The PDK used here is ASAP7 with modified .lib files: the timing, capacitance and power values were changed, while the .lef, .gds and wire RC files are unchanged. All results below are for the modified .lib, and differ from what the original PDK gives.

$ cat config.mk
export PLATFORM = asap7
export DESIGN_NAME = hazard_scoreboard_flat
export DESIGN_NICKNAME = d
export VERILOG_FILES = /design/src/rtl/hazard_pkg.sv /design/src/rtl/hazard_scoreboard_if.sv /design/src/rtl/sb_free_finder.sv /design/src/rtl/hazard_scoreboard.sv /design/src/flat_wrapper.sv
export SDC_FILE = /design/constraint.sdc
export NUM_CORES = 1
export LEC_CHECK = 0
export BC_NLDM_LIB_FILES = /design/modified/asap7sc7p5t_AO_RVT_FF_nldm_211120.lib /design/modified/asap7sc7p5t_INVBUF_RVT_FF_nldm_220122.lib /design/modified/asap7sc7p5t_OA_RVT_FF_nldm_211120.lib /design/modified/asap7sc7p5t_SIMPLE_RVT_FF_nldm_211120.lib /design/modified/asap7sc7p5t_SEQ_RVT_FF_nldm_220123.lib
export BUFFER_PORTS_ARGS = -buffer_cell BUFx2_ASAP7_75t_R
export CAP_MARGIN = 20
export CORE_ASPECT_RATIO = 1.25
export CORE_MARGIN = 1
export CORE_UTILIZATION = 60
export CORNER = BC
export CTS_CLUSTER_DIAMETER = 8
export DETAILED_ROUTE_END_ITERATION = 8
export GPL_TIMING_DRIVEN = 0
export PLACE_DENSITY = 0.93
export RECOVER_POWER = 25
export SYNTH_ARGS = -nofsm -noshare
export SYNTH_HDL_FRONTEND = slang
export SYNTH_SLANG_ARGS = --single-unit
$ cat constraint.sdc
# times in ps, capacitances in fF
create_clock -name clk -period 540 [get_ports clk]
set_input_delay 108 -clock clk [delete_from_list [all_inputs] [get_ports clk]]
set_output_delay 108 -clock clk [all_outputs]
set_load 0.5 [all_outputs]
$ cat src/rtl/hazard_pkg.sv
// Shared types and constants for the hazard scoreboard.
// Register address width, scoreboard entry layout, long-op opcodes.
package hazard_pkg;

  localparam int REG_ADDR_W = 5;

  typedef logic [REG_ADDR_W-1:0] reg_addr_t;

  typedef struct packed {
    logic      valid;
    reg_addr_t rd;
  } sb_entry_t;

  // Major opcodes (inst[6:2]) of ops that finish
  // in a variable-latency unit.
  localparam logic [4:0] OP_LOAD   = 5'b00000;
  localparam logic [4:0] OP_MULDIV = 5'b01100;

  localparam logic [6:0] FUNCT7_MULDIV = 7'b0000001;

  // Decoder helper: does this instruction take the
  // long-latency writeback path?
  function automatic logic is_long_op(
    input logic [4:0] opc,
    input logic [6:0] funct7
  );
    logic r;
    r = 1'b0;
    if (opc == OP_LOAD) begin
      r = 1'b1;
    end else if (opc == OP_MULDIV &&
                 funct7 == FUNCT7_MULDIV) begin
      r = 1'b1;
    end
    return r;
  endfunction

endpackage

$ cat src/rtl/hazard_scoreboard_if.sv
// ID-stage / completion / control bundle of the hazard scoreboard.
// master = pipeline side, slave = scoreboard side.
interface hazard_scoreboard_if
  import hazard_pkg::*;
#(
  parameter int TAG_W = 2
) ();

  // ID-stage instruction
  reg_addr_t        rs1_addr_ID;
  reg_addr_t        rs2_addr_ID;
  logic             rs1_used_ID;
  logic             rs2_used_ID;
  reg_addr_t        rd_addr_ID;
  logic             long_op_ID;
  logic             flush_br;

  // completion from the WB port
  logic             cmpl_valid;
  logic [TAG_W-1:0] cmpl_tag;

  // pipeline control back to IF/ID
  logic [TAG_W-1:0] alloc_tag;
  logic             issue;
  logic             stall_pc;
  logic             stall_IF;
  logic             flush_IF;
  logic             flush_ID;
  logic             sb_full;
  logic             sb_err;

  modport master (
    output rs1_addr_ID, rs2_addr_ID,
    output rs1_used_ID, rs2_used_ID,
    output rd_addr_ID, long_op_ID,
    output flush_br,
    output cmpl_valid, cmpl_tag,
    input  alloc_tag, issue,
    input  stall_pc, stall_IF,
    input  flush_IF, flush_ID,
    input  sb_full, sb_err
  );

  modport slave (
    input  rs1_addr_ID, rs2_addr_ID,
    input  rs1_used_ID, rs2_used_ID,
    input  rd_addr_ID, long_op_ID,
    input  flush_br,
    input  cmpl_valid, cmpl_tag,
    output alloc_tag, issue,
    output stall_pc, stall_IF,
    output flush_IF, flush_ID,
    output sb_full, sb_err
  );

endinterface

$ cat src/rtl/sb_free_finder.sv
// Lowest-index free entry priority encoder.
// Ports: free_i (1=entry free), idx_o (lowest free), none_o (no free).
module sb_free_finder #(
  parameter int N  = 4,
  parameter int IW = 2
) (
  input  logic [N-1:0]  free_i,
  output logic [IW-1:0] idx_o,
  output logic          none_o
);

  // Scan high to low so the lowest free index
  // is the last one written.
  always_comb begin
    idx_o  = '0;
    none_o = 1'b1;
    for (int i = N - 1; i >= 0; i--) begin
      if (free_i[i]) begin
        idx_o  = IW'(i);
        none_o = 1'b0;
      end
    end
  end

endmodule

$ cat src/rtl/hazard_scoreboard.sv
// Tagged scoreboard for in-flight long ops; RAW/WAW/full hazard control.
// Ports: clk, rst_n, sb (slave bundle); HAZARD_SB_PERF_EN adds counters.
module hazard_scoreboard
  import hazard_pkg::*;
#(
  parameter int NUM_PENDING = 4,
  parameter int TAG_W       = $clog2(NUM_PENDING),
  parameter bit WB_BYPASS   = 1'b1
) (
  input  logic                clk,
  input  logic                rst_n,
  hazard_scoreboard_if.slave  sb
`ifdef HAZARD_SB_PERF_EN
  ,
  output logic [31:0]         stall_cnt,
  output logic [31:0]         raw_cnt,
  output logic [31:0]         full_cnt
`endif
);

  localparam int NP = NUM_PENDING;

  sb_entry_t [NP-1:0] ent_q, ent_d;
  logic               err_q, err_d;

  logic [NP-1:0] vld;
  logic [NP-1:0] cmpl_dec;
  logic [NP-1:0] live;
  logic [NP-1:0] rs1_m;
  logic [NP-1:0] rs2_m;
  logic [NP-1:0] rd_m;

  logic             rs1_hit;
  logic             rs2_hit;
  logic             raw_hz;
  logic             waw_hz;
  logic             full_hz;
  logic             hz;
  logic             long_ok;
  logic             full;
  logic [TAG_W-1:0] free_idx;
  logic             cmpl_ok;

  logic issue;
  logic stall;
  logic fl_if;
  logic fl_id;

  // Per-entry match vectors. An entry completing this
  // cycle is not live when the WB value is bypassed.
  always_comb begin
    vld      = '0;
    cmpl_dec = '0;
    live     = '0;
    rs1_m    = '0;
    rs2_m    = '0;
    rd_m     = '0;
    for (int i = 0; i < NP; i++) begin
      vld[i]      = ent_q[i].valid;
      cmpl_dec[i] = sb.cmpl_valid &&
                    (sb.cmpl_tag == TAG_W'(i));
      live[i]     = vld[i] &&
                    !(WB_BYPASS && cmpl_dec[i]);
      rs1_m[i]    = live[i] &&
                    (ent_q[i].rd == sb.rs1_addr_ID);
      rs2_m[i]    = live[i] &&
                    (ent_q[i].rd == sb.rs2_addr_ID);
      rd_m[i]     = live[i] &&
                    (ent_q[i].rd == sb.rd_addr_ID);
    end
  end

  sb_free_finder #(
    .N  (NP),
    .IW (TAG_W)
  ) u_free (
    .free_i (~vld),
    .idx_o  (free_idx),
    .none_o (full)
  );

  assign long_ok = sb.long_op_ID &&
                   (sb.rd_addr_ID != '0);

  assign rs1_hit = sb.rs1_used_ID &&
                   (sb.rs1_addr_ID != '0) &&
                   (|rs1_m);
  assign rs2_hit = sb.rs2_used_ID &&
                   (sb.rs2_addr_ID != '0) &&
                   (|rs2_m);

  assign raw_hz  = rs1_hit || rs2_hit;
  assign waw_hz  = long_ok && (|rd_m);
  assign full_hz = long_ok && full;
  assign hz      = raw_hz || waw_hz || full_hz;

  // Branch flush overrides any hazard: the ID
  // instruction is wrong-path and must not allocate.
  always_comb begin
    issue = 1'b0;
    stall = 1'b0;
    fl_if = 1'b0;
    fl_id = 1'b0;
    if (sb.flush_br) begin
      fl_if = 1'b1;
      fl_id = 1'b1;
    end else if (hz) begin
      stall = 1'b1;
      fl_id = 1'b1;
    end else begin
      issue = long_ok;
    end
  end

  assign sb.issue     = issue;
  assign sb.alloc_tag = free_idx;
  assign sb.stall_pc  = stall;
  assign sb.stall_IF  = stall;
  assign sb.flush_IF  = fl_if;
  assign sb.flush_ID  = fl_id;
  assign sb.sb_full   = full;
  assign sb.sb_err    = err_q;

  assign cmpl_ok = |(cmpl_dec & vld);

  // Clear before set: the allocated entry is free in the
  // current state, so it never collides with a valid
  // completion; a completion on it is an error anyway.
  always_comb begin
    ent_d = ent_q;
    err_d = err_q;
    for (int i = 0; i < NP; i++) begin
      if (cmpl_dec[i]) begin
        ent_d[i].valid = 1'b0;
      end
      if (issue && (free_idx == TAG_W'(i))) begin
        ent_d[i].valid = 1'b1;
        ent_d[i].rd    = sb.rd_addr_ID;
      end
    end
    if (sb.cmpl_valid && !cmpl_ok) begin
      err_d = 1'b1;
    end
  end

  always_ff @(posedge clk or negedge rst_n) begin
    if (!rst_n) begin
      ent_q <= '0;
      err_q <= 1'b0;
    end else begin
      ent_q <= ent_d;
      err_q <= err_d;
    end
  end

`ifdef HAZARD_SB_PERF_EN
  logic [31:0] stall_cnt_q, stall_cnt_d;
  logic [31:0] raw_cnt_q, raw_cnt_d;
  logic [31:0] full_cnt_q, full_cnt_d;

  // Saturating event counters.
  always_comb begin
    stall_cnt_d = stall_cnt_q;
    raw_cnt_d   = raw_cnt_q;
    full_cnt_d  = full_cnt_q;
    if (!sb.flush_br) begin
      if (hz && !(&stall_cnt_q)) begin
        stall_cnt_d = stall_cnt_q + 32'd1;
      end
      if (raw_hz && !(&raw_cnt_q)) begin
        raw_cnt_d = raw_cnt_q + 32'd1;
      end
      if (full_hz && !(&full_cnt_q)) begin
        full_cnt_d = full_cnt_q + 32'd1;
      end
    end
  end

  always_ff @(posedge clk or negedge rst_n) begin
    if (!rst_n) begin
      stall_cnt_q <= '0;
      raw_cnt_q   <= '0;
      full_cnt_q  <= '0;
    end else begin
      stall_cnt_q <= stall_cnt_d;
      raw_cnt_q   <= raw_cnt_d;
      full_cnt_q  <= full_cnt_d;
    end
  end

  assign stall_cnt = stall_cnt_q;
  assign raw_cnt   = raw_cnt_q;
  assign full_cnt  = full_cnt_q;
`endif

endmodule

$ cat src/flat_wrapper.sv
// flat-port wrapper written by rule: the top's interface ports become plain ports
module hazard_scoreboard_flat import hazard_pkg::*;
#(
  parameter int NUM_PENDING = 4,
  parameter int TAG_W       = $clog2(NUM_PENDING),
  parameter bit WB_BYPASS   = 1'b1
)
  (clk, rst_n, sb_rs1_addr_ID, sb_rs2_addr_ID, sb_rs1_used_ID, sb_rs2_used_ID, sb_rd_addr_ID, sb_long_op_ID, sb_flush_br, sb_cmpl_valid, sb_cmpl_tag, sb_alloc_tag, sb_issue, sb_stall_pc, sb_stall_IF, sb_flush_IF, sb_flush_ID, sb_sb_full, sb_sb_err);
  hazard_scoreboard_if #(.TAG_W(TAG_W)) sb_i ();
  input  logic clk;
  input  logic rst_n;
  input wire logic [$bits(sb_i.rs1_addr_ID)-1:0] sb_rs1_addr_ID;
  input wire logic [$bits(sb_i.rs2_addr_ID)-1:0] sb_rs2_addr_ID;
  input wire logic [$bits(sb_i.rs1_used_ID)-1:0] sb_rs1_used_ID;
  input wire logic [$bits(sb_i.rs2_used_ID)-1:0] sb_rs2_used_ID;
  input wire logic [$bits(sb_i.rd_addr_ID)-1:0] sb_rd_addr_ID;
  input wire logic [$bits(sb_i.long_op_ID)-1:0] sb_long_op_ID;
  input wire logic [$bits(sb_i.flush_br)-1:0] sb_flush_br;
  input wire logic [$bits(sb_i.cmpl_valid)-1:0] sb_cmpl_valid;
  input wire logic [$bits(sb_i.cmpl_tag)-1:0] sb_cmpl_tag;
  output wire logic [$bits(sb_i.alloc_tag)-1:0] sb_alloc_tag;
  output wire logic [$bits(sb_i.issue)-1:0] sb_issue;
  output wire logic [$bits(sb_i.stall_pc)-1:0] sb_stall_pc;
  output wire logic [$bits(sb_i.stall_IF)-1:0] sb_stall_IF;
  output wire logic [$bits(sb_i.flush_IF)-1:0] sb_flush_IF;
  output wire logic [$bits(sb_i.flush_ID)-1:0] sb_flush_ID;
  output wire logic [$bits(sb_i.sb_full)-1:0] sb_sb_full;
  output wire logic [$bits(sb_i.sb_err)-1:0] sb_sb_err;
  assign sb_i.rs1_addr_ID = sb_rs1_addr_ID;
  assign sb_i.rs2_addr_ID = sb_rs2_addr_ID;
  assign sb_i.rs1_used_ID = sb_rs1_used_ID;
  assign sb_i.rs2_used_ID = sb_rs2_used_ID;
  assign sb_i.rd_addr_ID = sb_rd_addr_ID;
  assign sb_i.long_op_ID = sb_long_op_ID;
  assign sb_i.flush_br = sb_flush_br;
  assign sb_i.cmpl_valid = sb_cmpl_valid;
  assign sb_i.cmpl_tag = sb_cmpl_tag;
  assign sb_alloc_tag = sb_i.alloc_tag;
  assign sb_issue = sb_i.issue;
  assign sb_stall_pc = sb_i.stall_pc;
  assign sb_stall_IF = sb_i.stall_IF;
  assign sb_flush_IF = sb_i.flush_IF;
  assign sb_flush_ID = sb_i.flush_ID;
  assign sb_sb_full = sb_i.sb_full;
  assign sb_sb_err = sb_i.sb_err;
  hazard_scoreboard #(.NUM_PENDING(NUM_PENDING), .TAG_W(TAG_W), .WB_BYPASS(WB_BYPASS)) u_core (.clk(clk), .rst_n(rst_n), .sb(sb_i));
endmodule
$ cat asap7_excerpts/config.mk
# Excerpt of asap7/config.mk
# A value set with ?= is a default, which the design's own settings replace.
export DONT_USE_CELLS          = *x1p*_ASAP7* *xp*_ASAP7*
export DONT_USE_CELLS          += SDF* ICG*
export IO_PLACER_H             ?= M4
export IO_PLACER_V             ?= M5
export PLACE_DENSITY ?= 0.60
export MIN_ROUTING_LAYER       ?= M2
export MIN_CLK_ROUTING_LAYER   ?= M4
export MAX_ROUTING_LAYER       ?= M7
$ cat asap7_excerpts/tech.lef
# Excerpt of asap7/lef/asap7_tech_1x_201209.lef
LAYER M1
  TYPE ROUTING ;
  DIRECTION VERTICAL ;
  PITCH 0.036 ;
  WIDTH 0.018 ;
END M1
LAYER M2
  TYPE ROUTING ;
  DIRECTION HORIZONTAL ;
  WIDTH 0.018 ;
  PITCH 0.045 0.036 ;
END M2
LAYER M3
  TYPE ROUTING ;
  DIRECTION VERTICAL ;
  PITCH 0.036 ;
  WIDTH 0.018 ;
END M3
LAYER M4
  TYPE ROUTING ;
  DIRECTION HORIZONTAL ;
  PITCH 0.048 ;
  WIDTH 0.024 ;
END M4
LAYER M5
  TYPE ROUTING ;
  DIRECTION VERTICAL ;
  PITCH 0.048 ;
  WIDTH 0.024 ;
END M5
LAYER M6
  TYPE ROUTING ;
  DIRECTION HORIZONTAL ;
  PITCH 0.064 ;
  WIDTH 0.032 ;
END M6
LAYER M7
  TYPE ROUTING ;
  DIRECTION VERTICAL ;
  PITCH 0.064 ;
  WIDTH 0.032 ;
  TYPE ROUTING ;
  DIRECTION VERTICAL ;
END M7
# Excerpt of asap7/lef/asap7sc7p5t_28_R_1x_220121a.lef
SITE asap7sc7p5t
  CLASS CORE ;
  SIZE 0.054 BY 0.270 ;
END asap7sc7p5t
$ cat asap7_excerpts/setRC.tcl
# Excerpt of asap7/setRC.tcl
# Resistance in kohm and capacitance in fF, per um of wire. Final timing uses extracted values instead.
set_layer_rc -layer M2 -resistance 4.62311E-02 -capacitance 1.84542E-01
set_layer_rc -layer M3 -resistance 3.63251E-02 -capacitance 1.53955E-01
set_layer_rc -layer M4 -resistance 2.03083E-02 -capacitance 1.89434E-01
set_layer_rc -layer M5 -resistance 1.93005E-02 -capacitance 1.71593E-01
set_layer_rc -layer M6 -resistance 1.18619E-02 -capacitance 1.76146E-01
set_layer_rc -layer M7 -resistance 1.25311E-02 -capacitance 1.47030E-01
set_wire_rc -signal -resistance 3.23151E-02 -capacitance 1.73323E-01
set_wire_rc -clock -resistance 5.13971E-02 -capacitance 1.44549E-01
$ cat asap7_excerpts/modified/cells.lib
/* modified .lib: these are not the original PDK's values */
/* Excerpt of the modified library that the flow read. Cells: for some kinds of gate, the type with
   the most total area after synthesis of the first run. It also covers part of the worst setup path
   after layout of the first run. Some of that path's arcs have their delay table, with only the
   index points near the path's slews and loads. Where several tables fit an arc's edges, the
   slowest sets its delay; tables that set no delay on this path are left out. The other tables are
   samples, cut to their first index points. Units and nominal conditions, the same in each file,
   are given once. Other cells, attributes and tables are omitted. */
/* /design/modified/asap7sc7p5t_AO_RVT_FF_nldm_211120.lib (modified) */
library (asap7sc7p5t_AO_RVT_FF_nldm_211120) {
  delay_model : table_lookup;
  capacitive_load_unit (1,ff);
  leakage_power_unit : "1pW";
  time_unit : "1ps";
  voltage_unit : "1V";
  input_threshold_pct_fall : 50;
  input_threshold_pct_rise : 50;
  nom_voltage : 0.77;
  output_threshold_pct_fall : 50;
  output_threshold_pct_rise : 50;
  slew_lower_threshold_pct_fall : 10;
  slew_lower_threshold_pct_rise : 10;
  slew_upper_threshold_pct_fall : 90;
  slew_upper_threshold_pct_rise : 90;
  lu_table_template (delay_template_7x7_x1) {
    variable_1 : input_net_transition;
    variable_2 : total_output_net_capacitance;
  }
  cell (AO21x2_ASAP7_75t_R) {
    area : 0.10206;
    leakage_power () {
      value : 239.386;
    }
    pin (Y) {
      direction : output;
      function : "(A1 * A2) + (B)";
    }
    pin (A1) {
      direction : input;
      capacitance : 0.656813;
    }
    pin (A2) {
      direction : input;
      capacitance : 0.673691;
    }
    pin (B) {
      direction : input;
      capacitance : 0.67396;
    }
  }
  cell (AOI22x1_ASAP7_75t_R) {
    area : 0.1458;
    pin (Y) {
      direction : output;
      function : "(!A1 * !B1) + (!A1 * !B2) + (!A2 * !B1) + (!A2 * !B2)";
      timing () {
        related_pin : "A2";
        timing_sense : negative_unate;
        timing_type : combinational;
        when : "(A1 * !B1 * B2)";
        cell_fall (delay_template_7x7_x1) {
          index_1 ("5, 10, 20");
          index_2 ("0.72, 1.44");
          values ( \
            "4.34553, 5.47888", \
            "5.29409, 6.45812", \
            "6.52943, 8.085" \
          );
        }
      }
    }
    pin (A1) {
      direction : input;
      capacitance : 1.27084;
    }
    pin (A2) {
      direction : input;
      capacitance : 1.41506;
    }
    pin (B1) {
      direction : input;
      capacitance : 1.16938;
    }
    pin (B2) {
      direction : input;
      capacitance : 1.32347;
    }
  }
}
/* /design/modified/asap7sc7p5t_INVBUF_RVT_FF_nldm_220122.lib (modified) */
library (asap7sc7p5t_INVBUF_RVT_FF_nldm_211120) {
  lu_table_template (delay_template_7x7_x1) {
    variable_1 : input_net_transition;
    variable_2 : total_output_net_capacitance;
  }
  cell (BUFx2_ASAP7_75t_R) {
    area : 0.0729;
    leakage_power () {
      value : 120.03;
    }
    pin (Y) {
      direction : output;
      function : "A";
    }
    pin (A) {
      direction : input;
      capacitance : 0.536649;
    }
  }
  cell (BUFx3_ASAP7_75t_R) {
    area : 0.08748;
    pin (Y) {
      direction : output;
      function : "A";
      timing () {
        related_pin : "A";
        timing_sense : positive_unate;
        timing_type : combinational;
        cell_fall (delay_template_7x7_x1) {
          index_1 ("10, 20");
          index_2 ("5.76, 11.52");
          values ( \
            "12.3151, 15.5788", \
            "14.4133, 17.6857" \
          );
        }
      }
    }
    pin (A) {
      direction : input;
      capacitance : 0.644967;
    }
  }
  cell (INVx1_ASAP7_75t_R) {
    area : 0.04374;
    leakage_power () {
      value : 31.9639;
    }
    pin (Y) {
      direction : output;
      function : "!A";
      timing () {
        related_pin : "A";
        timing_sense : negative_unate;
        timing_type : combinational;
        cell_rise (delay_template_7x7_x1) {
          index_1 ("5, 10, 20");
          index_2 ("0.72, 1.44, 2.88");
          values ( \
            "5.5599, 7.67398, 11.8137", \
            "7.14212, 9.4742, 13.5953", \
            "9.38125, 12.479, 17.3602" \
          );
        }
      }
    }
    pin (A) {
      direction : input;
      capacitance : 0.813622;
    }
  }
}
/* /design/modified/asap7sc7p5t_OA_RVT_FF_nldm_211120.lib (modified) */
library (asap7sc7p5t_OA_RVT_FF_nldm_211120) {
  lu_table_template (delay_template_7x7_x1) {
    variable_1 : input_net_transition;
    variable_2 : total_output_net_capacitance;
  }
  cell (OA21x2_ASAP7_75t_R) {
    area : 0.10206;
    leakage_power () {
      value : 183.509;
    }
    pin (Y) {
      direction : output;
      function : "(A1 * B) + (A2 * B)";
    }
    pin (A1) {
      direction : input;
      capacitance : 0.599806;
    }
    pin (A2) {
      direction : input;
      capacitance : 0.629035;
    }
    pin (B) {
      direction : input;
      capacitance : 0.617231;
    }
  }
  cell (OAI21x1_ASAP7_75t_R) {
    area : 0.11664;
    pin (Y) {
      direction : output;
      function : "(!A1 * !A2) + (!B)";
      timing () {
        related_pin : "B";
        timing_sense : negative_unate;
        timing_type : combinational;
        when : "(!A1 * A2)";
        cell_rise (delay_template_7x7_x1) {
          index_1 ("10, 20");
          index_2 ("0.72, 1.44");
          values ( \
            "3.28911, 4.03417", \
            "4.28025, 5.29367" \
          );
        }
      }
    }
    pin (A1) {
      direction : input;
      capacitance : 1.20203;
    }
    pin (A2) {
      direction : input;
      capacitance : 1.04655;
    }
    pin (B) {
      direction : input;
      capacitance : 1.33752;
    }
  }
}
/* /design/modified/asap7sc7p5t_SIMPLE_RVT_FF_nldm_211120.lib (modified) */
library (asap7sc7p5t_SIMPLE_RVT_FF_nldm_250407) {
  lu_table_template (delay_template_7x7) {
    variable_1 : input_net_transition;
    variable_2 : total_output_net_capacitance;
  }
  power_lut_template (power_template_7x7) {
    variable_1 : input_transition_time;
    variable_2 : total_output_net_capacitance;
  }
  cell (AND2x2_ASAP7_75t_R) {
    area : 0.08748;
    pin (Y) {
      direction : output;
      function : "(A * B)";
      timing () {
        related_pin : "B";
        timing_sense : positive_unate;
        timing_type : combinational;
        cell_rise (delay_template_7x7) {
          index_1 ("5, 10");
          index_2 ("1.44, 2.88, 5.76");
          values ( \
            "15.4258, 18.0878, 22.665", \
            "16.9678, 19.6184, 24.2098" \
          );
        }
      }
    }
    pin (A) {
      direction : input;
      capacitance : 0.469387;
    }
    pin (B) {
      direction : input;
      capacitance : 0.478919;
    }
  }
  cell (AND3x1_ASAP7_75t_R) {
    area : 0.08748;
    cell_leakage_power : 81.2477;
    leakage_power () {
      value : 81.2477;
    }
    pin (Y) {
      direction : output;
      function : "(A * B * C)";
      internal_power () {
        related_pin : "C";
        rise_power (power_template_7x7) {
          index_1 ("5, 10");
          index_2 ("0.72, 1.44, 2.88");
          values ( \
            "0.427307, 0.438912, 0.452915", \
            "0.414707, 0.426187, 0.440233" \
          );
        }
      }
    }
    pin (A) {
      direction : input;
      capacitance : 0.542257;
    }
    pin (B) {
      direction : input;
      capacitance : 0.508331;
    }
    pin (C) {
      direction : input;
      capacitance : 0.535696;
    }
  }
  cell (AND5x1_ASAP7_75t_R) {
    area : 0.11664;
    pin (Y) {
      direction : output;
      function : "(A * B * C * D * E)";
      timing () {
        related_pin : "C";
        timing_sense : positive_unate;
        timing_type : combinational;
        cell_rise (delay_template_7x7) {
          index_1 ("5, 10");
          index_2 ("5.76, 11.52");
          values ( \
            "44.5404, 61.4072", \
            "45.4518, 62.3277" \
          );
        }
      }
    }
    pin (A) {
      direction : input;
      capacitance : 0.469598;
    }
    pin (B) {
      direction : input;
      capacitance : 0.432462;
    }
    pin (C) {
      direction : input;
      capacitance : 0.43129;
    }
    pin (D) {
      direction : input;
      capacitance : 0.431022;
    }
    pin (E) {
      direction : input;
      capacitance : 0.465136;
    }
  }
  cell (NAND2x1_ASAP7_75t_R) {
    area : 0.08748;
    cell_leakage_power : 97.1203;
    leakage_power () {
      value : 97.1203;
    }
    pin (Y) {
      direction : output;
      function : "(!A) + (!B)";
      timing () {
        related_pin : "A";
        timing_sense : negative_unate;
        timing_type : combinational;
        cell_rise (delay_template_7x7) {
          index_1 ("5, 10, 20");
          index_2 ("0.72, 1.44, 2.88");
          values ( \
            "4.96316, 6.24461, 8.73555", \
            "6.01215, 7.30125, 9.80915", \
            "7.86835, 9.40218, 12.009" \
          );
        }
      }
    }
    pin (A) {
      direction : input;
      capacitance : 1.03582;
    }
    pin (B) {
      direction : input;
      capacitance : 1.03733;
    }
  }
  cell (NOR2x1_ASAP7_75t_R) {
    area : 0.08748;
    cell_leakage_power : 64.6808;
    leakage_power () {
      value : 64.6808;
    }
    pin (Y) {
      direction : output;
      function : "(!A * !B)";
      timing () {
        related_pin : "A";
        timing_sense : negative_unate;
        timing_type : combinational;
        cell_rise (delay_template_7x7) {
          index_1 ("5, 10, 20");
          index_2 ("0.72, 1.44, 2.88");
          values ( \
            "4.59917, 5.87965, 8.38411", \
            "5.42528, 6.74663, 9.26362", \
            "6.48957, 8.06499, 10.8618" \
          );
        }
      }
    }
    pin (A) {
      direction : input;
      capacitance : 1.13302;
    }
    pin (B) {
      direction : input;
      capacitance : 1.14836;
    }
  }
  cell (OR4x1_ASAP7_75t_R) {
    area : 0.10206;
    cell_leakage_power : 86.7284;
    leakage_power () {
      value : 86.7284;
    }
    pin (Y) {
      direction : output;
      function : "(A) + (B) + (C) + (D)";
      timing () {
        related_pin : "D";
        timing_sense : positive_unate;
        timing_type : combinational;
        cell_rise (delay_template_7x7) {
          index_1 ("5, 10, 20");
          index_2 ("1.44, 2.88");
          values ( \
            "13.5053, 17.5448", \
            "15.0721, 19.1018", \
            "17.6127, 21.6518" \
          );
        }
      }
    }
    pin (A) {
      direction : input;
      capacitance : 0.525544;
    }
    pin (B) {
      direction : input;
      capacitance : 0.490916;
    }
    pin (C) {
      direction : input;
      capacitance : 0.489867;
    }
    pin (D) {
      direction : input;
      capacitance : 0.504354;
    }
  }
  cell (TIEHIx1_ASAP7_75t_R) {
    area : 0.04374;
    cell_leakage_power : 1.24538;
    leakage_power () {
      value : 1.24538;
    }
    pin (H) {
      direction : output;
      function : "1";
    }
  }
  cell (XOR2x2_ASAP7_75t_R) {
    area : 0.16038;
    cell_leakage_power : 168.76;
    leakage_power () {
      value : 168.76;
    }
    pin (Y) {
      direction : output;
      function : "(A * !B) + (!A * B)";
      timing () {
        related_pin : "B";
        timing_sense : non_unate;
        timing_type : combinational;
        cell_rise (delay_template_7x7) {
          index_1 ("10, 20");
          index_2 ("1.44, 2.88");
          values ( \
            "23.6147, 26.0566", \
            "26.3676, 28.8074" \
          );
        }
      }
      internal_power () {
        related_pin : "B";
        rise_power (power_template_7x7) {
          index_1 ("5, 10");
          index_2 ("1.44, 2.88, 5.76");
          values ( \
            "0.997652, 1.00807, 1.02526", \
            "0.988205, 1.00073, 1.01433" \
          );
        }
      }
    }
    pin (A) {
      direction : input;
      capacitance : 1.19499;
    }
    pin (B) {
      direction : input;
      capacitance : 1.29809;
    }
  }
}
/* /design/modified/asap7sc7p5t_SEQ_RVT_FF_nldm_220123.lib (modified) */
library (asap7sc7p5t_SEQ_RVT_FF_nldm_220123) {
  lu_table_template (delay_template_7x7) {
    variable_1 : input_net_transition;
    variable_2 : total_output_net_capacitance;
  }
  power_lut_template (passive_power_template_7x1) {
    variable_1 : input_transition_time;
  }
  cell (DFFASRHQNx1_ASAP7_75t_R) {
    area : 0.37908;
    leakage_power () {
      value : 295.54;
    }
    pin (QN) {
      direction : output;
      function : "IQN";
      timing () {
        related_pin : "CLK";
        timing_sense : non_unate;
        timing_type : rising_edge;
        cell_rise (delay_template_7x7) {
          index_1 ("5, 10, 20");
          index_2 ("0.72, 1.44, 2.88");
          values ( \
            "31.0329, 33.9997, 38.8965", \
            "32.3056, 35.2808, 40.1801", \
            "34.5801, 37.5557, 42.4545" \
          );
        }
      }
    }
    pin (CLK) {
      direction : input;
      capacitance : 0.598751;
      internal_power () {
        when : "(!D * !RESETN * !SETN * !QN)";
        rise_power (passive_power_template_7x1) {
          index_1 ("5, 10, 20");
          values ( \
            "0.364605, 0.359329, 0.354219" \
          );
        }
      }
    }
    pin (D) {
      direction : input;
      capacitance : 0.741881;
    }
    pin (RESETN) {
      direction : input;
      capacitance : 0.955462;
    }
    pin (SETN) {
      direction : input;
      capacitance : 1.38571;
    }
    ff (IQN,IQNN) {
      clear : "!SETN";
      clocked_on : "CLK";
      next_state : "!D";
      preset : "!RESETN";
    }
  }
}
Results with the modified .lib:
The excerpt's cells in the synthesized netlist of the first run
instances and area
  cell type         count  area of all instances (um^2)
  DFFASRHQNx1       25     9.477
  XOR2x2            34     5.453
  AND3x1            29     2.537
  AO21x2            15     1.531
  INVx1             29     1.268
  OR4x1             11     1.123
  BUFx2             12     0.875
  AND2x2            9      0.787
  NOR2x1            6      0.525
  OA21x2            5      0.510
  NAND2x1           5      0.437
  BUFx3             3      0.262
  AND5x1            2      0.233
  OAI21x1           2      0.233
  AOI22x1           1      0.146
  TIEHIx1           1      0.044
  other types (16)  70     9.462
  all cells         259    34.905

Cell delays on the worst setup path of the routed design of the first run
With extracted wires. A load is pins plus wire; the timer also models wire resistance, so a delay can differ from the table's value at that load.

launch
  path kind = input-to-output
  arrival at the input port = 108.0 ps

arcs
  cell type  timing arc  edge in and out  wire delay to the input (ps)  input transition (ps)  load capacitance (fF)  arc delay (ps)  arrival at the output (ps)
  BUFx2      A -> Y      rise -> rise     0.0                           0.1                    6.89                   12.8            120.8
  XOR2x2     B -> Y      rise -> rise     0.4                           16.7                   0.65                   24.1            145.3
  AND2x2     B -> Y      rise -> rise     0.1                           6.5                    0.63                   14.4            159.7
  AND5x1     C -> Y      rise -> rise     0.1                           6.3                    0.81                   30.3            190.1
  OR4x1      D -> Y      rise -> rise     0.1                           13.4                   1.56                   16.2            206.4
  AOI22x1    A2 -> Y     rise -> fall     0.1                           12.3                   1.33                   6.6             213.1
  BUFx3      A -> Y      fall -> fall     0.1                           10.3                   11.05                  14.5            227.7
  OAI21x1    B -> Y      fall -> rise     2.1                           17.0                   1.07                   4.4             234.2
  AND2x2     B -> Y      rise -> rise     0.0                           7.6                    1.21                   15.8            250.0
  BUFx2      A -> Y      rise -> rise     0.1                           8.5                    0.56                   8.5             258.6
  BUFx2      A -> Y      rise -> rise     0.0                           3.4                    0.67                   7.5             266.2

at the end point
  arrival time = 266.2 ps
  data required time = 432.0 ps
  slack = 165.8 ps

Results with the modified .lib:
==> results of run 1 <==
==> where the power goes <==
| group | leakage (nW) | switching (W) | internal (W) |
|---|---|---|---|
| clock | 0.270 | 0.0000239 | 0.0000162 |
| combinational | 27.1 | 0.0000953 | 0.000187 |
| sequential | 4.35 | 0.0000555 | 0.000117 |
==> layer usage <==
metal  vias up  GRT usage (%)  wire length [microns]
M1         900              -                      -
M2        1302           20.6                    224
M3         191           21.0                    369
M4          11           2.24                     96
M5           0           1.84                     10
M6           0              0                      0
M7           -              0                      0
==> cell usage in the layout, fill, tap and decap left out <==
| cell type | count |
|---|---|
| OAI21x1 | 2 |
| OR3x1 | 5 |
| OA21x2 | 5 |
| XNOR2x2 | 21 |
| AOI211x1 | 1 |
| XNOR2x1 | 5 |
| OR4x1 | 11 |
| AND3x1 | 29 |
| TIEHIx1 | 25 |
| AOI22x1 | 1 |
| AND4x1 | 3 |
| AND5x1 | 2 |
| OA211x2 | 1 |
| BUFx3 | 4 |
| AOI21x1 | 4 |
| BUFx6f | 5 |
| BUFx2 | 30 |
| OR2x2 | 2 |
| BUFx4f | 5 |
| NAND2x1 | 5 |
| AND2x2 | 9 |
| AO21x2 | 15 |
| INVx1 | 29 |
| XOR2x2 | 34 |
| DFFASRHQNx1 | 25 |
| AND5x2 | 2 |
| AND3x4 | 1 |
| OR3x4 | 1 |
| OR5x1 | 1 |
| NOR2x1 | 6 |
| AND4x2 | 2 |
| AO21x1 | 11 |
==> how the worst max path moves through the flow <==
| stage | startpoint | to | slack [ps] | cells past startpoint |
|---|---|---|---|---|
| 2_1_floorplan | sb_rs2_addr_ID[4] | sb_stall_pc | 183 | 10 |
| 3_3_place_gp | sb_rs2_addr_ID[1] | sb_stall_pc | 169 | 11 |
| 4_1_cts | sb_rs2_addr_ID[4] | sb_stall_pc | 167 | 11 |
| 5_1_grt | sb_rs2_addr_ID[4] | sb_stall_pc | 162 | 11 |
| 3_5_place_dp | sb_rs2_addr_ID[4] | sb_stall_pc | 167 | 11 |
| 6_report | sb_rs2_addr_ID[4] | sb_stall_pc | 166 | 11 |
==> layout make-up <==
class	count	area (sq um)	area share, %
Buffer	25	2.45	6.25
Clock buffer	4	0.306	0.782
Inverter	29	1.27	3.24
Multi-Input combinational cell	179	21.7	55.3
Sequential cell	25	9.48	24.2
Tap cell	62	1.81	4.62
Tie cell	25	1.09	2.79
Timing Repair Buffer	15	1.09	2.79
==> logic make-up after synthesis <==
group / synth area share (%)
AOI/OAI and AO/OA: 11.9
and+or+nand+nor: 22.4
DFF: 27.2
xor gates and xnor gates: 27.8
other: 0.125
buffers and inverters: 10.7
==> registers in the layout, indices dropped and copies added, names as in the netlist <==
signal            count
u_core.ent_q         24
u_core.sb.sb_err      1
==> worst max-delay path: cells and delay by family <==
family / cells / cell delay [ps]
AND/OR/NAND/NOR: 4 / 77
buffers and inverters: 4 / 43
XOR/XNOR: 1 / 24
AO/OA/AOI/OAI: 2 / 11
==> metrics by stage <==
step	cells	utilization [%]	area, sq um	setup WS (ps)
after floorplan	283	-	36.0	183
after global routing	364	69.3	39.2	162
after detailed placement	360	68.8	38.9	167
final	364	69.3	39.2	166
after CTS	364	69.3	39.2	167
after global placement	360	68.8	38.9	169
==> metrics.cfg, run 1 <==
[run_status]
status=finished, final reports clean

[setup_path]
setup.worst_path.class=input port to output pin
reg2regPathDepth=7
worst-path-max-fanout=10
r2r_start=u_core.ent_q[21]
slowest_stage=AND5x1
arrival_ps=266
worstPathRequired_ps=432
cp-start-kind=input port
max_stage_delay_ps=30
endpoint_kind=output pin
crit_top_cell=BUFx2
crit_chain=BUFx2 -> XOR2x2 -> AND2x2 -> AND5x1 -> OR4x1 -> AOI22x1 -> BUFx3 -> OAI21x1 -> AND2x2 -> BUFx2 -> BUFx2
reg2reg_to=u_core.ent_q[10]
rrSetupSlack_ps=318

[timing]
fin_crit_ps=374
timing.final.crit_share_pct=69.3
finClkSkew_ps=4.95
holdWs_ps=37.6
maxSlewViolCount=0
rsz0062_at_grt=false
tightestPinTransition_ps=71.7
hold_viol=0
fmax_ghz=2.67
max-slew-margin-rel_pct=77.6
fin_tns_setup_ps=0
finalSetupViolations=0

[worst_hold_path]
min_to=u_core.ent_q[23]
whs_path_depth=2
worst_hold_startpoint=u_core.ent_q[23]
hold_path.class=register to register

[clocking]
cts_inserted_buffers=3
ctsHoldBuffers=0
insertion_delay_ps=27
clock_sinks=25
cts_buffer_depth=2
cts_tree=done
cts_htree_levels=1
clockRootBuffer=BUFx2
clk_pin_slew_ps=25
cts_setup_buffers=0
cts.repair.resized=0

[pwr]
p_leak_nw=31.7
ir_worst_vdd_uv=2330
p_total_w=0.000495
p_per_area_mw_per_mm2=12600

[detailed_routing]
drc=0
wl_microns=700
wl_per_cell_microns=1.92
antenna_left=0
vias=2404
viasPerCell=6.60
drtPass1Iterations=2
first_iter_violations=12

[floorplanning]
chipWidth_microns=8.82
start_util_pct=61.8
die_area_sq_um=92.8
die_y_microns=10.5
core_sq_um=56.5
io_pins=33
rows=31

[layout]
fillers=298
areaGrowthSynthToFinish_pct=12.2
finalNetCount=327
antenna_cells=0
drive_above_1_share_pct=45.4

[logic_synthesis]
syn_area_sq_um=34.9
yosys.area.top_type=DFFASRHQNx1
ys.warnings.count=1
synth.most_common_cell=XOR2x2
synthArstFlopShare_pct=100
synth_area_leaders=DFFASRHQNx1, XOR2x2, XNOR2x2
ys_types=32
ys.flop_type=DFFASRHQNx1
ys_top_cells_by_count=XOR2x2, AND3x1, INVx1, DFFASRHQNx1, XNOR2x2
ys_ff_latch=25
syn-mean-instance-area_sq_um=0.135
syn_inst=259
yosysSeqAreaShare_pct=27.2
synth_top_area_share_pct=27.2

[global_routing]
grt_use_total_pct=9.50
grt_max_degree=26
grt_first_pass_wirelength_microns=1110
overflow=0
grt_pass1_vias=2276

[placed_design]
port-buffer-count=15
place_congestion=0.505
hpwl_microns=533

[run]
cap_viol_max_count=0

Power figures use the tool's default switching activity.
==> run 2: changes to the inputs <==
--- a/config.mk
+++ b/config.mk
@@ -10,12 +10,12 @@
 export CAP_MARGIN = 20
 export CORE_ASPECT_RATIO = 1.25
 export CORE_MARGIN = 1
-export CORE_UTILIZATION = 60
+export CORE_UTILIZATION = 53
 export CORNER = BC
 export CTS_CLUSTER_DIAMETER = 8
 export DETAILED_ROUTE_END_ITERATION = 8
 export GPL_TIMING_DRIVEN = 0
-export PLACE_DENSITY = 0.93
+export PLACE_DENSITY = 0.88
 export RECOVER_POWER = 25
 export SYNTH_ARGS = -nofsm -noshare
 export SYNTH_HDL_FRONTEND = slang
==> constraint.sdc (replaced) <==
# times in ps, capacitances in fF
create_clock -name clk -period 310 [get_ports clk]
set_input_delay 62 -clock clk [delete_from_list [all_inputs] [get_ports clk]]
set_output_delay 62 -clock clk [all_outputs]
set_load 0.5 [all_outputs]
Results with the modified .lib:
==> metrics.cfg, run 2 (synthesis gave the netlist of run 1 again) <==
[clocking]
cts_inserted_buffers=3
clk_pin_slew_ps=23
clock_sinks=25
cts_buffer_depth=2
cts_tree=done
clockRootBuffer=BUFx2
ctsHoldBuffers=0
cts.repair.resized=0
cts_htree_levels=1
insertion_delay_ps=26
cts_setup_buffers=0

[timing]
max-slew-margin-rel_pct=77.6
hold_viol=0
maxSlewViolCount=0
finClkSkew_ps=2.87
fmax_ghz=3.47
rsz0062_at_grt=false
finalSetupViolations=0
fin_tns_setup_ps=0
tightestPinTransition_ps=71.7
fin_crit_ps=288
setup_slack_ps=22.1
timing.final.crit_share_pct=92.9

[pwr]
switching_share_pct=35.1
p_total_w=0.000860
combPwrFrac_pct=57.2
p_per_area_mw_per_mm2=21900
p_seq_share_pct=34.8
switching_power_w=0.000302
pwr-share-clk_pct=8.0
ir_worst_vdd_uv=3830
p_leak_nw=31.7
p_int_w=0.000558

[placed_design]
pre_cts_slack_ps=29.3
place_congestion=0.522
hpwl_microns=530
port-buffer-count=15

[setup_path]
cp-start-kind=register
worstPathRequired_ps=248
arrival_ps=226
worst-path-max-fanout=10
endpoint_kind=output pin
crit_path_start=u_core.ent_q[7]
setup.worst_path.class=register to output pin
r2r_start=u_core.ent_q[7]

[global_routing]
busiest_layer=M2
grt_pass1_vias=2259
grt_use_total_pct=8.46
grt_use_m3_pct=18.0
use_m2_pct=19.1
m4_usage_pct=1.66
grt_max_degree=26
overflow=0
grt_first_pass_wirelength_microns=1100

[layout]
most-common-layout-cells=XOR2x2, BUFx2, INVx1, AND3x1
finalNetCount=327
drive_above_1_share_pct=45.4
antenna_cells=0
fillers=332
areaGrowthSynthToFinish_pct=12.5
final_common_cell=XOR2x2
largest_reg_flops=24
top_register=u_core.ent_q

[detailed_routing]
viasPerCell=6.48
drtPass1Iterations=3
vias=2386
antenna_left=0
first_iter_violations=47
wl_per_cell_microns=1.85
drc=0
wl_microns=682

[floorplanning]
core_sq_um=64.0
die_y_microns=11.1
start_util_pct=54.5
io_pins=33
die_area_sq_um=103
chipWidth_microns=9.26
rows=33

[run]
cap_viol_max_count=0

[run_status]
status=finished, final reports clean

[worst_hold_path]
worst_hold_startpoint=u_core.ent_q[23]
hold_path.class=register to register

==> run 2: per-stage QoR <==
stage | area (sq um) | std cells | util (%) | hold WS [ps]
after floorplan | 36.0 | 283 | - | 35.7
after global placement | 39.0 | 364 | 60.9 | 36.6
after detailed placement | 39.0 | 364 | 60.9 | 36.9
after CTS | 39.3 | 368 | 61.4 | 37.2
after global routing | 39.3 | 368 | 61.4 | 38.8
final | 39.3 | 368 | 61.4 | 37.3
==> run 2: path summary, 6_finish.rpt <==
check / to / slack, ps / cells past startpoint
setup / recovery: sb_stall_pc / 22 / 10
setup reg to reg: u_core.ent_q[3] / 91 / 9
min in group asynchronous: u_core.ent_q[9] / 40 / 1
max in group asynchronous: u_core.ent_q[5] / 251 / 1
hold reg to reg: u_core.ent_q[23] / 37 / 2
hold / removal: u_core.ent_q[23] / 37 / 2
==> run 2: layer usage <==
| layer | routed length, microns | up-vias |
|---|---|---|
| M1 | - | 903 |
| M3 | 349 | 154 |
| M6 | 0 | 0 |
| M2 | 251 | 1317 |
| M7 | 0 | - |
| M4 | 66 | 12 |
| M5 | 15 | 0 |
==> run 2: power groups by stage <==
stage          Sequential, W  Combinational (W)  Clock [W]
6_report            0.000299           0.000492  0.0000690
5_1_grt             0.000304           0.000510  0.0000724
3_3_place_gp        0.000302           0.000483          0
2_1_floorplan       0.000289           0.000444          0
4_1_cts             0.000300           0.000492  0.0000702
3_5_place_dp        0.000304           0.000491          0
==> run 2: final cells by class <==
type	count	area (sq um)	area share (%)
Clock buffer	4	0.306	0.780
Inverter	29	1.27	3.23
Tap cell	66	1.92	4.90
Tie cell	25	1.09	2.78
Multi-Input combinational cell	179	21.7	55.2
Buffer	25	2.45	6.24
Sequential cell	25	9.48	24.1
Timing Repair Buffer	15	1.09	2.78
==> run 2: worst max-delay path, stage by stage (launching register included) <==
cell	delay [ps]
DFFASRHQNx1	50
XOR2x2	24
AND2x2	16
AND5x1	17
OR4x1	29
AOI22x1	9
BUFx3	15
OAI21x1	6
AND2x2	15
BUFx2	9
BUFx2	8
==> run 3: changes to the inputs <==
--- a/config.mk
+++ b/config.mk
@@ -10,12 +10,13 @@
 export CAP_MARGIN = 20
 export CORE_ASPECT_RATIO = 1.25
 export CORE_MARGIN = 1
-export CORE_UTILIZATION = 53
+export CORE_UTILIZATION = 55
 export CORNER = BC
+export CTS_BUF_LIST = BUFx8_ASAP7_75t_R
 export CTS_CLUSTER_DIAMETER = 8
 export DETAILED_ROUTE_END_ITERATION = 8
 export GPL_TIMING_DRIVEN = 0
-export PLACE_DENSITY = 0.88
+export PLACE_DENSITY = 0.91
 export RECOVER_POWER = 25
 export SYNTH_ARGS = -nofsm -noshare
 export SYNTH_HDL_FRONTEND = slang
Results with the modified .lib:
==> metrics.cfg, run 3 (synthesis gave the netlist of run 1 again) <==
[clocking]
cts_setup_buffers=0
clock_sinks=25
ctsHoldBuffers=0
cts_htree_levels=1
cts_tree=done
cts.repair.resized=0
insertion_delay_ps=25
cts_buffer_depth=2
cts_inserted_buffers=3
clk_pin_slew_ps=11
clockRootBuffer=BUFx8

[global_routing]
grt_max_degree=26
grt_pass1_vias=2264
grt_use_total_pct=8.64
grt_first_pass_wirelength_microns=1110
overflow=0

[setup_path]
endpoint_kind=output pin
slowest_stage=DFFASRHQNx1
worstPathRequired_ps=248
setup.worst_path.class=register to output pin
reg2reg_to=u_core.ent_q[2]
max_stage_delay_ps=49
worst-path-max-fanout=10
reg2regPathDepth=9
crit_chain=XOR2x2 -> AND2x2 -> AND5x1 -> OR4x1 -> AOI22x1 -> BUFx3 -> OAI21x1 -> AND2x2 -> BUFx2 -> BUFx2
rrSetupSlack_ps=90
crit_buf_inv=3
arrival_ps=224
cp_top_family=simple AND/OR/NAND/NOR gates
cp-start-kind=register
r2r_start=u_core.ent_q[7]

[layout]
final_common_cell=XOR2x2
largest_reg_flops=24
top_register=u_core.ent_q
finalNetCount=327
areaGrowthSynthToFinish_pct=13.1
antenna_cells=0
multiInputGateArea_sq_um=21.7
fillers=305
most-common-layout-cells=XOR2x2, INVx1, AND3x1, BUFx2
drive_above_1_share_pct=45.0
layout.cells.non_filler=366
seq_area_sq_um=9.48

[floorplanning]
chipWidth_microns=9.13
core_sq_um=61.1
start_util_pct=57.1
die_y_microns=10.9
die_area_sq_um=99.5
rows=32
io_pins=33

[pwr]
p_seq_share_pct=33.3
p_per_area_mw_per_mm2=22900
switching_share_pct=34.1
p_leak_nw=32.1
ir_worst_vdd_uv=4700
combPwrFrac_pct=54.7
p_int_w=0.000597
pwr-share-clk_pct=12.0
switching_power_w=0.000309

[detailed_routing]
route.m4.wl_microns=62
first_iter_violations=79
drt-m2-wl_microns=256
vias=2487
wl_per_cell_microns=1.91
route.m3.wl_microns=367
antenna_left=0
drc=0
drtPass1Iterations=3
wl_microns=700
viasPerCell=6.80

[timing]
tightestPinTransition_ps=68.1
fin_tns_setup_ps=0
finalSetupViolations=0
maxSlewViolCount=0
timing.final.crit_share_pct=92.2
rsz0062_at_grt=false
hold_viol=0
max-slew-margin-rel_pct=78.7
fin_crit_ps=286
fmax_ghz=3.50
finClkSkew_ps=2.15

[run_status]
status=finished, final reports clean

[worst_hold_path]
worst_hold_startpoint=u_core.ent_q[23]
whs_path_depth=2
hold_path.class=register to register
min_to=u_core.ent_q[23]

[placed_design]
placed_cells=362
hpwl_microns=528
place_congestion=0.525
port-buffer-count=15

[run]
cap_viol_max_count=0

[run 3: cell types whose count changed in the layout (fill, tap and decap cells not counted)]
cell   before  now
BUFx2      30   27
BUFx3       4    3
BUFx8       0    3
INVx1      29   30
[run 3: cell type report]
cell class              instances  area share (%)
plain buffers                  25            6.20
clock buffers                   3            1.33
clock inverters                 1           0.111
inverters                      29            3.21
multi-input cells             179            54.9
flip-flops and latches         25            24.0
well taps                      64            4.73
tie cells                      25            2.77
repair buffers                 15            2.77
[run 3: worst min-delay path: cells and delay by family (launching register included)]
kind	cells	cell delay, ps
buf+inv	1	10
compound gates	1	3
flops	1	33
[run 3: per-layer routing]
| layer | GRT usage, % | part of all wire [%] |
|---|---|---|
| M4 | 1.21 | 8.9 |
| M5 | 2.05 | 1.9 |
| M7 | 0 | 0 |
| M3 | 19.0 | 52 |
| M6 | 0 | 0 |
| M2 | 19.3 | 37 |
[run 3: how the worst max path moves through the flow]
stage	startpoint	to	slack, ps	cells after the start
final	u_core.ent_q[7]	sb_stall_pc	24	10
after global placement	sb_rs2_addr_ID[4]	sb_stall_pc	31	11
after floorplan	sb_rs2_addr_ID[4]	sb_stall_pc	45	10
after global routing	u_core.ent_q[7]	sb_stall_pc	22	10
after CTS	u_core.ent_q[7]	sb_stall_pc	27	10
after detailed placement	sb_rs2_addr_ID[4]	sb_stall_pc	31	11
[run 3: power groups by stage]
stage / registers (W) / logic, W / clock network [W]
CTS: 0.000301 / 0.000494 / 0.000109
global placement: 0.000302 / 0.000482 / 0
floorplan: 0.000289 / 0.000444 / 0
detailed placement: 0.000304 / 0.000491 / 0
global route: 0.000305 / 0.000511 / 0.000111
finish: 0.000301 / 0.000495 / 0.000109
[run 3: through the flow]
| stage | hold WS, ps | setup slack, ps | total power (W) | utilization, % | cell area [sq um] |
|---|---|---|---|---|---|
| after floorplan | 35.7 | 45.3 | 0.000733 | - | 36.0 |
| after global placement | 36.5 | 31.1 | 0.000784 | 63.7 | 38.9 |
| after detailed placement | 36.7 | 30.9 | 0.000795 | 63.7 | 38.9 |
| after CTS | 36.8 | 27.0 | 0.000903 | 64.6 | 39.5 |
| after global routing | 37.7 | 21.5 | 0.000927 | 64.6 | 39.5 |
| final | 37.0 | 24.2 | 0.000905 | 64.6 | 39.5 |
